`src/rtl/memory_arbiter_pkg.sv`:
```
// Shared types and constants for the two-port memory arbiter.
// Imported by the arbiter top and its watchdog.
package memory_arbiter_pkg;

  typedef enum logic [1:0] {
    ST_IDLE   = 2'd0,
    ST_ACCESS = 2'd1,
    ST_RESP   = 2'd2
  } state_t;

  localparam logic [1:0] DL_BYTE  = 2'b00;
  localparam logic [1:0] DL_HALF  = 2'b01;
  localparam logic [1:0] DL_WORD  = 2'b10;
  localparam logic [1:0] DL_DWORD = 2'b11;

  localparam logic PORT_IF = 1'b0;
  localparam logic PORT_D  = 1'b1;

  localparam int unsigned DEFAULT_TIMEOUT = 15;

endpackage

```
`src/rtl/memory_arbiter_watchdog.sv`:
```
// ACCESS-phase watchdog: clear/increment counter whose flag marks
// the last cycle in which a RAM completion is still accepted.
module memory_arbiter_watchdog
  import memory_arbiter_pkg::*;
#(
  parameter int unsigned TIMEOUT = DEFAULT_TIMEOUT
) (
  input  logic main_clk,
  input  logic reset,
  input  logic i_clr,
  input  logic i_inc,
  output logic o_tc
);

  // Counter holds the number of elapsed wait cycles, so the
  // TIMEOUT-th ACCESS cycle sees a value of TIMEOUT-1.
  localparam logic [7:0] LAST = 8'(TIMEOUT - 1);

  logic [7:0] r_cnt;

  always_ff @(posedge main_clk) begin
    if (reset) begin
      r_cnt <= 8'd0;
    end else if (i_clr) begin
      r_cnt <= 8'd0;
    end else if (i_inc) begin
      r_cnt <= r_cnt + 8'd1;
    end
  end

  assign o_tc = (r_cnt == LAST);

endmodule

```
`src/rtl/memory_arbiter.sv`:
```
// Round-robin arbiter between a fetch port and a data port
// sharing one RAM command interface; all outputs registered.
module memory_arbiter
  import memory_arbiter_pkg::*;
#(
  parameter int unsigned TIMEOUT = DEFAULT_TIMEOUT
) (
  input  logic        main_clk,
  input  logic        reset,
  input  logic        if_req,
  input  logic [8:0]  if_addr,
  output logic        if_done,
  output logic [31:0] if_rdata,
  input  logic        d_req,
  input  logic        d_rw,
  input  logic [1:0]  d_dl,
  input  logic [8:0]  d_addr,
  input  logic [31:0] d_wdata,
  output logic        d_done,
  output logic [31:0] d_rdata,
  output logic        err,
  output logic        busy,
  output logic        ram_mov,
  output logic        ram_rw,
  output logic [1:0]  ram_dl,
  output logic [8:0]  ram_addr,
  output logic [31:0] ram_wdata,
  input  logic        ram_moc,
  input  logic [31:0] ram_rdata
);

  state_t      r_state;
  state_t      w_state_nxt;
  logic        r_last_grant;
  logic        w_last_grant_nxt;
  logic        r_winner;
  logic        w_winner_nxt;
  logic        w_grant;

  logic        r_ram_mov;
  logic        r_ram_rw;
  logic [1:0]  r_ram_dl;
  logic [8:0]  r_ram_addr;
  logic [31:0] r_ram_wdata;
  logic        r_if_done;
  logic        r_d_done;
  logic        r_err;
  logic        r_busy;
  logic [31:0] r_if_rdata;
  logic [31:0] r_d_rdata;

  logic        w_ram_mov_nxt;
  logic        w_ram_rw_nxt;
  logic [1:0]  w_ram_dl_nxt;
  logic [8:0]  w_ram_addr_nxt;
  logic [31:0] w_ram_wdata_nxt;
  logic        w_if_done_nxt;
  logic        w_d_done_nxt;
  logic        w_err_nxt;
  logic [31:0] w_if_rdata_nxt;
  logic [31:0] w_d_rdata_nxt;

  logic        w_wd_clr;
  logic        w_wd_inc;
  logic        w_wd_tc;

  memory_arbiter_watchdog #(
    .TIMEOUT (TIMEOUT)
  ) u_wd (
    .main_clk (main_clk),
    .reset    (reset),
    .i_clr    (w_wd_clr),
    .i_inc    (w_wd_inc),
    .o_tc     (w_wd_tc)
  );

  // On a tie the port that lost last time wins.
  assign w_grant = (if_req && d_req) ? ~r_last_grant : d_req;

  always_comb begin
    w_state_nxt      = r_state;
    w_last_grant_nxt = r_last_grant;
    w_winner_nxt     = r_winner;
    w_ram_mov_nxt    = r_ram_mov;
    w_ram_rw_nxt     = r_ram_rw;
    w_ram_dl_nxt     = r_ram_dl;
    w_ram_addr_nxt   = r_ram_addr;
    w_ram_wdata_nxt  = r_ram_wdata;
    w_if_done_nxt    = 1'b0;
    w_d_done_nxt     = 1'b0;
    w_err_nxt        = 1'b0;
    w_if_rdata_nxt   = r_if_rdata;
    w_d_rdata_nxt    = r_d_rdata;
    w_wd_clr         = 1'b0;
    w_wd_inc         = 1'b0;

    unique case (r_state)
      ST_IDLE: begin
        if (if_req || d_req) begin
          w_winner_nxt  = w_grant;
          w_ram_mov_nxt = 1'b1;
          w_wd_clr      = 1'b1;
          w_state_nxt   = ST_ACCESS;
          if (w_grant == PORT_IF) begin
            w_ram_rw_nxt    = 1'b1;
            w_ram_dl_nxt    = DL_WORD;
            w_ram_addr_nxt  = if_addr;
            w_ram_wdata_nxt = 32'd0;
          end else begin
            w_ram_rw_nxt    = d_rw;
            w_ram_dl_nxt    = d_dl;
            w_ram_addr_nxt  = d_addr;
            w_ram_wdata_nxt = d_wdata;
          end
        end
      end
      ST_ACCESS: begin
        if (ram_moc) begin
          w_ram_mov_nxt = 1'b0;
          w_state_nxt   = ST_RESP;
          w_if_done_nxt = (r_winner == PORT_IF);
          w_d_done_nxt  = (r_winner == PORT_D);
          if (r_ram_rw && r_winner == PORT_IF) begin
            w_if_rdata_nxt = ram_rdata;
          end
          if (r_ram_rw && r_winner == PORT_D) begin
            w_d_rdata_nxt = ram_rdata;
          end
        end else if (w_wd_tc) begin
          w_ram_mov_nxt = 1'b0;
          w_state_nxt   = ST_RESP;
          w_err_nxt     = 1'b1;
          w_if_done_nxt = (r_winner == PORT_IF);
          w_d_done_nxt  = (r_winner == PORT_D);
          if (r_winner == PORT_IF) begin
            w_if_rdata_nxt = 32'd0;
          end else begin
            w_d_rdata_nxt = 32'd0;
          end
        end else begin
          w_wd_inc = 1'b1;
        end
      end
      ST_RESP: begin
        w_last_grant_nxt = r_winner;
        w_state_nxt      = ST_IDLE;
      end
      default: begin
        w_state_nxt = ST_IDLE;
      end
    endcase
  end

  always_ff @(posedge main_clk) begin
    if (reset) begin
      r_state      <= ST_IDLE;
      r_last_grant <= PORT_D;
      r_winner     <= PORT_IF;
      r_ram_mov    <= 1'b0;
      r_ram_rw     <= 1'b0;
      r_ram_dl     <= 2'b00;
      r_ram_addr   <= 9'd0;
      r_ram_wdata  <= 32'd0;
      r_if_done    <= 1'b0;
      r_d_done     <= 1'b0;
      r_err        <= 1'b0;
      r_busy       <= 1'b0;
      r_if_rdata   <= 32'd0;
      r_d_rdata    <= 32'd0;
    end else begin
      r_state      <= w_state_nxt;
      r_last_grant <= w_last_grant_nxt;
      r_winner     <= w_winner_nxt;
      r_ram_mov    <= w_ram_mov_nxt;
      r_ram_rw     <= w_ram_rw_nxt;
      r_ram_dl     <= w_ram_dl_nxt;
      r_ram_addr   <= w_ram_addr_nxt;
      r_ram_wdata  <= w_ram_wdata_nxt;
      r_if_done    <= w_if_done_nxt;
      r_d_done     <= w_d_done_nxt;
      r_err        <= w_err_nxt;
      r_busy       <= (w_state_nxt != ST_IDLE);
      r_if_rdata   <= w_if_rdata_nxt;
      r_d_rdata    <= w_d_rdata_nxt;
    end
  end

  assign ram_mov   = r_ram_mov;
  assign ram_rw    = r_ram_rw;
  assign ram_dl    = r_ram_dl;
  assign ram_addr  = r_ram_addr;
  assign ram_wdata = r_ram_wdata;
  assign if_done   = r_if_done;
  assign d_done    = r_d_done;
  assign err       = r_err;
  assign busy      = r_busy;
  assign if_rdata  = r_if_rdata;
  assign d_rdata   = r_d_rdata;

endmodule

```
`config.mk`:
```
export PLATFORM = ihp-sg13g2
export DESIGN_NAME = memory_arbiter
export DESIGN_NICKNAME = d
export VERILOG_FILES = /design/src/rtl/memory_arbiter_pkg.sv /design/src/rtl/memory_arbiter_watchdog.sv /design/src/rtl/memory_arbiter.sv
export SDC_FILE = /design/constraint.sdc
export NUM_CORES = 1
export LEC_CHECK = 0
export ABC_AREA = 1
export BUFFER_PORTS_ARGS = -buffer_cell sg13g2_buf_4
export CAP_MARGIN = 40
export CORE_MARGIN = 35
export CORE_UTILIZATION = 30
export DETAILED_ROUTE_END_ITERATION = 12
export GPL_TIMING_DRIVEN = 0
export PLACE_DENSITY = 0.5
export SLEW_MARGIN = 40
export SYNTH_ARGS = -nofsm -noshare
export SYNTH_HDL_FRONTEND = slang
export SYNTH_SLANG_ARGS = --single-unit
```
`constraint.sdc`:
```
create_clock -name main_clk -period 1 [get_ports main_clk]
set_clock_uncertainty 0.05 [all_clocks]
set_input_delay 0.25 -clock main_clk [delete_from_list [all_inputs] [get_ports main_clk]]
set_output_delay 0.25 -clock main_clk [all_outputs]
set_load 0.05 [all_outputs]
```
After elaboration in Yosys (flattened, before gate mapping). Cells that the tools add are included.

Memory bits (writable): 0. Bits in registers: 125. Memories kept: 0. Input bits: 90. Latch bits: 0. Word-level logic and storage cells: 74. Memory bits (read-only): 0.

Reductions and logical operators: 16. Multiplexer cells: 31. Divide/modulo/power cells: 0. $add $sub $neg: 1. Shift-type cells: 0. Multiply operators: 0. Order comparisons: 0. Bitwise logic cells: 3. Equal/unequal tests: 8.

Operators with widths (count): $mux 32 (9); $mux 1 (15); $mux 9 (1); $add 8x1->8 const B (1); $eq 8x4->1 const B (1); $mux 2 (4); $reduce_and 4->1 (2); $reduce_bool 2->1 (4); $ne 2x1->1 const B (2); $ne 2x2->1 const B (2); $pmux 2 s2 (1); $reduce_or 2->1 (2); $logic_and 1x1->1 (3); $ne 3x2->1 const B (1); $not 1->1 (3); $reduce_and 3->1 (1); $reduce_or 3->1 (1); $eq 2x1->1 const B (1); $eq 2x2->1 const B (1); $logic_not 2->1 (1); $pmux 1 s2 (1); $reduce_and 2->1 (1); $logic_or 1x1->1 (1).

Logic depth before layout (Yosys ltp). Gate-level depths: netlist of run 1.

Depth in word-level cells: 5. Gate-level depth with buffers: 11. Mapped depth without buffers: 10.

Hierarchy. Synthesis of run 1 repeated with hierarchy kept, for this count alone.

Cells, all modules: 786. Area, all modules: 11887.9 um^2.

By module, submodules not included: memory_arbiter (instances 1, cells each 738, area an instance 11162.2 um^2); memory_arbiter_watchdog (instances 1, cells each 48, area an instance 725.8 um^2).

Worst setup path after synthesis of run 1. OpenSTA, ideal clock, no wires.

Path kind: reg-to-reg. From: reg r_ram_rw (netlist: ram_rw). To: reg r_if_rdata[27] (netlist: if_rdata[27]). Arrival: 0.905 ns. Path slack: -0.073 ns. Buffers on the path: 2. Cell stages (with the launch flop): 9. Period minus slack after synthesis: 1.073 ns. Cells stage by stage: dfrbpq_1 inv_1 a21oi_2 nand3_1 buf_4 buf_8 nand2_1 nand2_2 nor2b_2.

Cells in the longest elaborated chain, start to end: 3.

RTL lines: start: declaration (line memory_arbiter.sv:41) `logic r_ram_rw;`; start signal: assignment (line memory_arbiter.sv:175) `r_ram_rw <= w_ram_rw_nxt;`; $logic_and 1x1->1 (line memory_arbiter.sv:123) `if (r_ram_rw && r_winner == PORT_IF) begin`; $ne 2x1->1 (no line); $reduce_and 4->1 (no line); end signal: assignment (line memory_arbiter.sv:183) `r_if_rdata <= w_if_rdata_nxt;`; end: declaration (line memory_arbiter.sv:49) `logic [31:0] r_if_rdata;`.

Every way passes these cells. A chain may end at the register's enable or synchronous reset.

Worst setup path in the final report of run 1.
From: reg r_state[0]. To: reg r_if_rdata[7] (netlist: if_rdata[7]).

Cells in the longest elaborated chain, start to end: 2.

RTL lines: start: declaration (line memory_arbiter.sv:32) `state_t r_state;`; start signal: assignment (line memory_arbiter.sv:171) `r_state <= w_state_nxt;`; $eq 2x1->1 (line memory_arbiter.sv:97) `unique case (r_state)`; $reduce_and 4->1 (no line).

Every way passes these cells.

==> flow_summary.ini, run 1 <==
[power]
p_leak_nw = 1190
seqPwrFrac = 0.442
clockPowerShare = 0.412
p_int_w = 0.0131
ir_drop_mv = 25.3
switching_share = 0.193
p_comb_frac = 0.146
switching_power_w = 0.00314
power_density_nw_per_um2 = 746

[global_routing]
grt_pass1_wl_um = 51900
grt_use_total = 0.0688
grt_pass1_vias = 6595
grt_overflow = 0
grt_max_degree = 17
antenna_found_initial = 0

[floorplan]
die_area_um2 = 70000
dieHeight_um = 265
num_tap_cells = 0
core_um2 = 36700
start_util = 0.309
rows = 50
die_w_um = 265
io_pins = 203

[drt]
drt_wl_total_um = 37800
wl_metal2_um = 19700
wl_metal3_um = 17400
post_drt_wl_per_cell_um = 29.2
vias = 6256
drt_iter0_markers = 187
via_per_inst = 4.83
firstDrtPassIters = 4
drtAntennaViolNets = 0
drt_drc_violations_left = 0
wl_metal4_um = 614

[worst_setup_path]
critPathTopFamily = buffers and inverters
crit_type = register to register
cp.depth = 12
crit_path_end_kind = register
reg2reg_depth = 12
critPathRequiredTime_ns = 1.19
critPathLaunchType = register
ff2ff_setup_slack_ns = -0.25
crit_chain = inv_4, nor2_2, inv_2, a21oi_2, buf_2, nand3_1, buf_8, buf_16, buf_16, nand2_2, nand2_2, nor2b_1
path_max_fanout = 8
path_buf_inv = 6
max_stage_delay_ns = 0.19
slowest_stage = dfrbpq_2
crit_arrival_ns = 1.44

[clocking]
clock_path_buffers = 3
h-tree-depth = 5
cts_buffers = 49
cts_root_buf = buf_8
cts_tree = done
clock_latency_ns = 0.37
cts_sinks = 125
clk_pin_slew_ns = 0.03

[layout]
finish.net_count = 1381
syn_to_final_growth_pct = 92.2
diodes = 0
design_area_um2 = 21800
nFillCells = 1945
multiInputGateArea_um2 = 4540
seq_area_um2 = 6340
drive_gt1_frac = 0.505

[sta]
setup-tns-final_ns = -21.00
maxSlewHeadroom = 0.891
rsz0062_at_grt = true
setup_ws_ns = -0.251
worstMarginPinSlew_ns = 0.273
fin_crit_sh = 1.25
hold_viol = 0
fin_crit_ns = 1.25
setup_violations = 121
fmax_ghz = 0.799
drv_fanout = 1
slew_viol_final = 0

[outcome]
status = complete, but fails checks
violations = max-fanout violations, negative setup slack

[logic_synthesis]
syn-cell-area_um2 = 11400
yosys.cell_count.top_type = nand2_1
synth_top_area_share = 0.539
yosysWarnings = 1
synth.distinct_cells = 23
ys_ff_latch = 125
synthCells = 719
syn_area_per_cell_um2 = 15.8
postSynth.topFlopCell = dfrbpq_1
synthTopCellsByCount = 151 x nand2_1, 125 x dfrbpq_1, 69 x nor2b_1, 68 x inv_1, 65 x nand4_1
synth_top_cell_by_area = dfrbpq_1
ys_seq_area_frac = 0.539
yosys-top-cells-area = dfrbpq_1 54%, nand2_1 9.7%, nand4_1 6.2%

[placement]
gp_congestion = 0.579
place_hpwl_um = 29200
postPlaceCellArea_um2 = 15500
port_buffers = 200

[worst_hold_path]
hold_depth = 3
hold_class = primary input to register

[flow_run]
drv_cap = 0
-- area by class of cell --
cell class | count | area share
Tie cell | 125 | 0.0416
Inverter | 75 | 0.0211
Clock buffer | 51 | 0.0696
Clock inverter | 3 | 0.000748
Buffer | 51 | 0.0509
Sequential cell | 125 | 0.291
Timing Repair Buffer | 399 | 0.317
Multi-Input combinational cell | 465 | 0.208
-- power by group through the flow --
| stage | sequential [W] | combinational (W) | clock, W |
|---|---|---|---|
| after floorplan | 0.00743 | 0.000582 | 0 |
| after global placement | 0.00714 | 0.00151 | 0 |
| after detailed placement | 0.00715 | 0.00158 | 0 |
| after CTS | 0.00717 | 0.00221 | 0.00682 |
| after global routing | 0.00719 | 0.00253 | 0.00710 |
| final | 0.00718 | 0.00238 | 0.00671 |
-- cell families (layout without fill, tap and decap cells) --
logic type	count (synthesis)	in the layout	share of synthesized area
and+or+nand+nor	402	402	0.307
buffers and inverters	128	579	0.100
DFF	125	125	0.539
AOI/OAI and AO/OA	63	63	0.0525
other	1	125	0.000639
-- timing repair --
action / CTS / global route
setup buffers: 52 / 73
hold buffers: 29 / 2
endpoints found under the hold margin: 29 / 2
gates resized for setup: 423 / 117
pin swaps: 52 / 32
setup endpoints to repair: 231 / 230
-- metal layers --
metal / global-route usage / part of all wire
Metal2: 0.159 / 0.52
Metal4: 0.00178 / 0.016
Metal5: 0 / 0
Metal3: 0.118 / 0.46
-- placed cells by master, fill, tap and decap left out --
cell type      count
a21oi_1            6
a21oi_2           11
a221oi_1           1
a22oi_1            8
buf_1            116
buf_16            49
buf_2             24
buf_4             95
buf_8            186
dfrbpq_1           4
dfrbpq_2         121
dlygate4sd3_1     31
inv_1             65
inv_2              7
inv_4              5
inv_8              1
nand2_1           83
nand2_2          102
nand3_1            8
nand4_1           65
nor2_1            37
nor2_2            27
nor2b_1           53
nor2b_2           22
nor3_1             1
nor3_2             4
o21ai_1           37
tiehi            125
-- per-stage QoR --
| step | worst slack, ns | instances | utilization | hold slack, ns | total power, W |
|---|---|---|---|---|---|
| 2_1_floorplan | 0.000577 | 843 | - | 0.235 | 0.00801 |
| 3_3_place_gp | -0.259 | 1043 | 0.413 | 0.232 | 0.00865 |
| 3_5_place_dp | -0.853 | 1093 | 0.423 | 0.235 | 0.00873 |
| 4_1_cts | -0.239 | 1222 | 0.564 | 0.000859 | 0.0162 |
| 5_1_grt | -0.342 | 1294 | 0.594 | 0.0137 | 0.0168 |
| 6_report | -0.251 | 1294 | 0.594 | 0.0237 | 0.0163 |
-- tightest hold or removal path, cell delays in order --
cell and delay, ns:
buf_4 0.06, a22oi_1 0.07, nor2_1 0.04
-- path summary, 6_finish.rpt --
check | startpoint | end
max | r_state[0]$_SDFF_PP0_ | if_rdata[7]$_SDFFE_PP0P_
min | d_wdata[26] | ram_wdata[26]$_SDFFE_PP0P_
max reg2reg | r_state[0]$_SDFF_PP0_ | if_rdata[7]$_SDFFE_PP0P_
min reg2reg | ram_wdata[21]$_SDFFE_PP0P_ | ram_wdata[21]$_SDFFE_PP0P_
-- registers in the layout, summed over array words and instances (netlist names) --
signal        count
r_last_grant      1
d_rdata          32
err               1
ram_addr          9
d_done            1
ram_wdata        32
u_wd.r_cnt        8
ram_dl            2
if_rdata         32
ram_rw            1
r_winner          1
if_done           1
ram_mov           1
busy              1
r_state           2
(Power assumes the default switching activity.)
==> run 2, diff against run 1 <==
- CTS_BUF_LIST: default -> sg13g2_buf_2 sg13g2_buf_4 sg13g2_buf_8
- GPL_TIMING_DRIVEN: 0 -> default
==> run 2 against run 1 <==
- the run still ends with max-fanout violations, negative setup slack unresolved
- utilization shrank 9.4 points
- flip-flop and latch count stayed put
- clock power fell by 20%
- largest cell class is now registers
==> flow_summary.ini, run 2 (synthesis gave the netlist of run 1 again) <==
[worst_setup_path]
startpoint = u_wd.r_cnt[7]$_SDFFE_PP0P_
crit_chain = nor2_2, inv_2, nor2_2, nand2_2, nand2_2, nand3_1, buf_2, buf_8, buf_16, nand2_2, nand2_2, nor2b_1
path_max_fanout = 7
crit_type = register to register
crit_arrival_ns = 1.31
critPathLaunchType = register
critPathRequiredTime_ns = 1.13
slowest_stage = dfrbpq_2
ff2ff_setup_slack_ns = -0.18
crit_path_end_kind = register
crit_top_cell = nand2_2
max_stage_delay_ns = 0.18
rr_startpoint = u_wd.r_cnt[7]$_SDFFE_PP0P_

[clocking]
cts_tree = done
cts_sinks = 125
cts_buffers = 49
h-tree-depth = 5
clk_pin_slew_ns = 0.03
cts_root_buf = buf_8
clock_latency_ns = 0.30
holdBufCountCts = 0
clock_path_buffers = 3

[global_routing]
use_metal4 = 0
grt_overflow = 0
grt_max_degree = 17
grt_pass1_vias = 6420
grt-busiest-layer = Metal2
grt_pass1_wl_um = 46500
antenna_found_initial = 0
use_metal2 = 0.132
grt_use_total = 0.0605
use_metal3 = 0.112

[outcome]
status = complete, but fails checks
violations = max-fanout violations, negative setup slack

[drt]
drt_wl_total_um = 32100
drtAntennaViolNets = 0
drt_drc_violations_left = 0
wl_metal3_um = 16100
wl_metal2_um = 15900
post_drt_wl_per_cell_um = 26.5
vias = 5826
wl_metal4_um = 66
firstDrtPassIters = 4
drt_iter0_markers = 169
via_per_inst = 4.80

[power]
p_leak_nw = 1300
seqPwrFrac = 0.499
power_density_nw_per_um2 = 775
p_int_w = 0.0115
p_comb_frac = 0.126
ir_drop_mv = 18.9
clockPowerShare = 0.375
switching_share = 0.193
switching_power_w = 0.00274

[floorplan]
rows = 50
dieHeight_um = 265
start_util = 0.309
core_um2 = 36700
num_tap_cells = 0
die_w_um = 265
io_pins = 203
die_area_um2 = 70000

[sta]
maxSlewHeadroom = 0.932
drv_fanout = 1
hold_viol = 0
setup_ws_ns = -0.180
fin_crit_ns = 1.18
slew_viol_final = 0
whs_ns = 0.0687
fmax_ghz = 0.847
rsz0062_at_grt = true
fin_crit_sh = 1.18
setup_violations = 114
worstMarginPinSlew_ns = 0.170

[layout]
layout_common_cells = 208 x buf_4, 131 x nand2_1, 125 x tiehi
layout_commonest_cell = buf_4
diodes = 0
nFillCells = 2189
fin_util = 0.500
multiInputGateArea_um2 = 4260
finish.net_count = 1301
seq_area_um2 = 6140
drive_gt1_frac = 0.382
syn_to_final_growth_pct = 61.6

[worst_hold_path]
hold_class = primary input to register
hold_start = d_wdata[3]

[placement]
port_buffers = 202
gp_congestion = 0.578
place_hpwl_um = 26400

[flow_run]
drv_cap = 0
## run 2: changes by cell type in the layout (fill, tap and decap cells not counted), moves of 48 or more
cell | previous run | this run
buf_4 | 95 | 208
nand2_1 | 83 | 131
dfrbpq_2 | 121 | 10
nand2_2 | 102 | 54
buf_8 | 186 | 95
dfrbpq_1 | 4 | 115
## run 2: per-stage QoR
step / instance area (um2) / std cells / total power, W / worst slack [ns] / setup TNS [ns]
after floorplan: 12300 / 843 / 0.00801 / 0.000577 / 0
after global placement: 16100 / 1129 / 0.00875 / -0.170 / -14.78
after detailed placement: 16100 / 1130 / 0.00875 / -0.275 / -15.85
after CTS: 17900 / 1208 / 0.0143 / -0.174 / -9.15
after global routing: 18400 / 1213 / 0.0148 / -0.295 / -21.74
final: 18400 / 1213 / 0.0142 / -0.180 / -9.41
## run 2: timing repair
action                                  4_1_cts  5_1_grt
setup buffers                                33       13
gates cloned                                  0        0
resized for setup                            62       71
endpoints found under the setup margin      120      130
pin swaps                                    28       28
## run 2: layout make-up
class	instances	area share
Clock buffer	50	0.0635
Clock inverter	3	0.000890
Inverter	75	0.0238
Multi-Input combinational cell	465	0.232
Sequential cell	125	0.335
Tie cell	125	0.0494
Timing Repair Buffer	370	0.296
## run 2: path summary, 6_finish.rpt
kind / cells after the start / endpoint
worst min-delay path: 3 / ram_wdata[3]$_SDFFE_PP0P_
worst max-delay path: 12 / d_rdata[24]$_SDFFE_PP0P_
worst max register to register: 12 / d_rdata[24]$_SDFFE_PP0P_
worst min register to register: 2 / ram_wdata[13]$_SDFFE_PP0P_
## run 2: power groups by stage
stage	logic, W	registers (W)	clock network [W]
after floorplan	0.000582	0.00743	0
after global placement	0.00160	0.00715	0
after detailed placement	0.00160	0.00715	0
after CTS	0.00170	0.00710	0.00547
after global routing	0.00193	0.00711	0.00572
final	0.00179	0.00710	0.00534
## run 2: worst max-delay path: cells and delay by family (launching register included)
kind                   cells  cell delay, ns
flip-flops                 1            0.18
AND/OR/NAND/NOR            8            0.50
buffers and inverters      4            0.32
## run 2: per-layer routing
metal	share of wire	vias up
Metal1	-	3263
Metal2	0.50	2555
Metal3	0.50	8
Metal4	0.0021	0
Metal5	0	-
==> run 3, diff against run 2 <==
- PLACE_DENSITY: 0.5 -> 0.55
==> run 3 against run 2 <==
- the flow still finishes with violations (max-fanout violations, negative setup slack)
- routed wire length is 2.2% higher
- sequential power about the same
- non-clock buffer count rose by 1
- flip-flop and latch count unchanged
- setup slack better by 0.020 ns
- clock power about the same
- combinational power up 7%
- die area is the same
- critical path depth fell by 2
- sequential share of layout area decreased by 0.92 points
- via count up 1.5%
- critical path type unchanged
- largest cell class unchanged
==> flow_summary.ini, run 3 (synthesis gave the netlist of run 1 again) <==
[global_routing]
grt_overflow = 0
grt_max_degree = 17
grt_pass1_wl_um = 47300
antenna_found_initial = 0
grt_use_total = 0.0612
grt_pass1_vias = 6433

[layout]
instances_no_fill = 1215
syn_to_final_growth_pct = 66.2
seq_area_um2 = 6140
layout_commonest_cell = buf_4
layout_common_cells = 191 x buf_4, 125 x tiehi, 116 x buf_8
nFillCells = 2168
finish.net_count = 1302
fin_util = 0.514
drive_gt1_frac = 0.421
multiInputGateArea_um2 = 4440
diodes = 0

[worst_hold_path]
hold_depth = 2
hold_start = reset
min_to = ram_wdata[29]$_SDFFE_PP0P_
hold_class = primary input to register

[placement]
dp.cells = 1137
gp_congestion = 0.582
place_hpwl_um = 26800
port_buffers = 202

[worst_setup_path]
crit_type = register to register
ff2ff_setup_slack_ns = -0.16
r2r-end = d_rdata[27]$_SDFFE_PP0P_
crit_path_end_kind = register
reg2reg_depth = 10
path_max_fanout = 8
rr_startpoint = u_wd.r_cnt[0]$_SDFFE_PP0P_
crit_arrival_ns = 1.29
critPathRequiredTime_ns = 1.13
critPathLaunchType = register

[sta]
fin_crit_ns = 1.16
slew_viol_final = 0
fin_crit_sh = 1.16
drv_fanout = 1
rsz0062_at_grt = true
maxSlewHeadroom = 0.921
setup_ws_ns = -0.160
setup-tns-final_ns = -8.97
fmax_ghz = 0.862
setup_violations = 106
whs_ns = 0.0642
worstMarginPinSlew_ns = 0.197
hold_viol = 0

[clocking]
clk_pin_slew_ns = 0.02
cts_sinks = 125
cts_buffers = 49
h-tree-depth = 5
holdBufCountCts = 0
cts_tree = done
clock_path_buffers = 3
cts_root_buf = buf_8
clock_latency_ns = 0.30

[power]
ir_drop_mv = 26.3
power_density_nw_per_um2 = 762
p_leak_nw = 1280

[floorplan]
start_util = 0.309
dieHeight_um = 265
die_w_um = 265
core_um2 = 36700
die_area_um2 = 70000
num_tap_cells = 0
rows = 50
io_pins = 203

[drt]
drt_drc_violations_left = 0
vias = 5911
drtAntennaViolNets = 0
drt_iter0_markers = 218
drt_wl_total_um = 32800
via_per_inst = 4.87
post_drt_wl_per_cell_um = 27.0
firstDrtPassIters = 4

[outcome]
violations = max-fanout violations, negative setup slack
status = complete, but fails checks

[flow_run]
drv_cap = 0
-- run 3: cell count changes in the layout (fill, tap and decap cells not counted), sizes merged --
cell	change
buf	+2
-- run 3: metrics by stage --
stage | worst slack [ns] | cell area [um2] | power, W
4_1_cts | -0.137 | 18200 | 0.0144
2_1_floorplan | 0.000577 | 12300 | 0.00801
5_1_grt | -0.270 | 18900 | 0.0149
3_3_place_gp | -0.183 | 16300 | 0.00879
6_report | -0.160 | 18900 | 0.0144
3_5_place_dp | -0.193 | 16300 | 0.00879
-- run 3: worst max path at each step --
stage	start	end	slack, ns	cells after the start
finish	u_wd.r_cnt[0]$_SDFFE_PP0P_	d_rdata[27]$_SDFFE_PP0P_	-0.16	10
global placement	if_req	r_winner$_SDFFE_PP0P_	-0.18	9
CTS	u_wd.r_cnt[5]$_SDFFE_PP0P_	d_rdata[4]$_SDFFE_PP0P_	-0.14	11
detailed placement	if_req	r_winner$_SDFFE_PP0P_	-0.19	9
global route	u_wd.r_cnt[0]$_SDFFE_PP0P_	d_rdata[27]$_SDFFE_PP0P_	-0.27	10
floorplan	u_wd.r_cnt[0]$_SDFFE_PP0P_	if_rdata[27]$_SDFFE_PP0P_	0.0006	11
-- run 3: cell type report --
class	count	share of cell area
tie cells	125	0.0481
multi-input cells	465	0.235
clock inverters	3	0.000865
clock buffers	51	0.0622
repair buffers	371	0.305
inverters	75	0.0233
flip-flops and latches	125	0.325
-- run 3: per-layer routing --
metal	vias up	GRT usage	wire length [um]
Metal4	2	0	327
Metal2	2594	0.137	16300
Metal1	3266	-	-
Metal3	49	0.110	16100
Metal5	-	0	6
-- run 3: what timing repair did --
action,4_1_cts,5_1_grt
gates resized for setup,81,113
setup endpoints to repair,116,129
setup buffers,25,21
endpoints found under the hold margin,0,0
pin swaps,55,38
-- run 3: power breakdown --
part | total [W] | internal, W | switching, W
clock | 0.00535 | 0.00362 | 0.00173
sequential | 0.00711 | 0.00703 | 0.0000815
combinational | 0.00192 | 0.000950 | 0.000969
-- run 3: worst max-delay path, cell delays in order (launching register included) --
cell and delay (ns):
dfrbpq_2 0.18, nor2_2 0.07, inv_2 0.04, nor2_2 0.06, nand2_2 0.06, nand2_2 0.07, nand3_1 0.15, buf_8 0.14
buf_16 0.08, nor2b_2 0.08, nor2_2 0.06
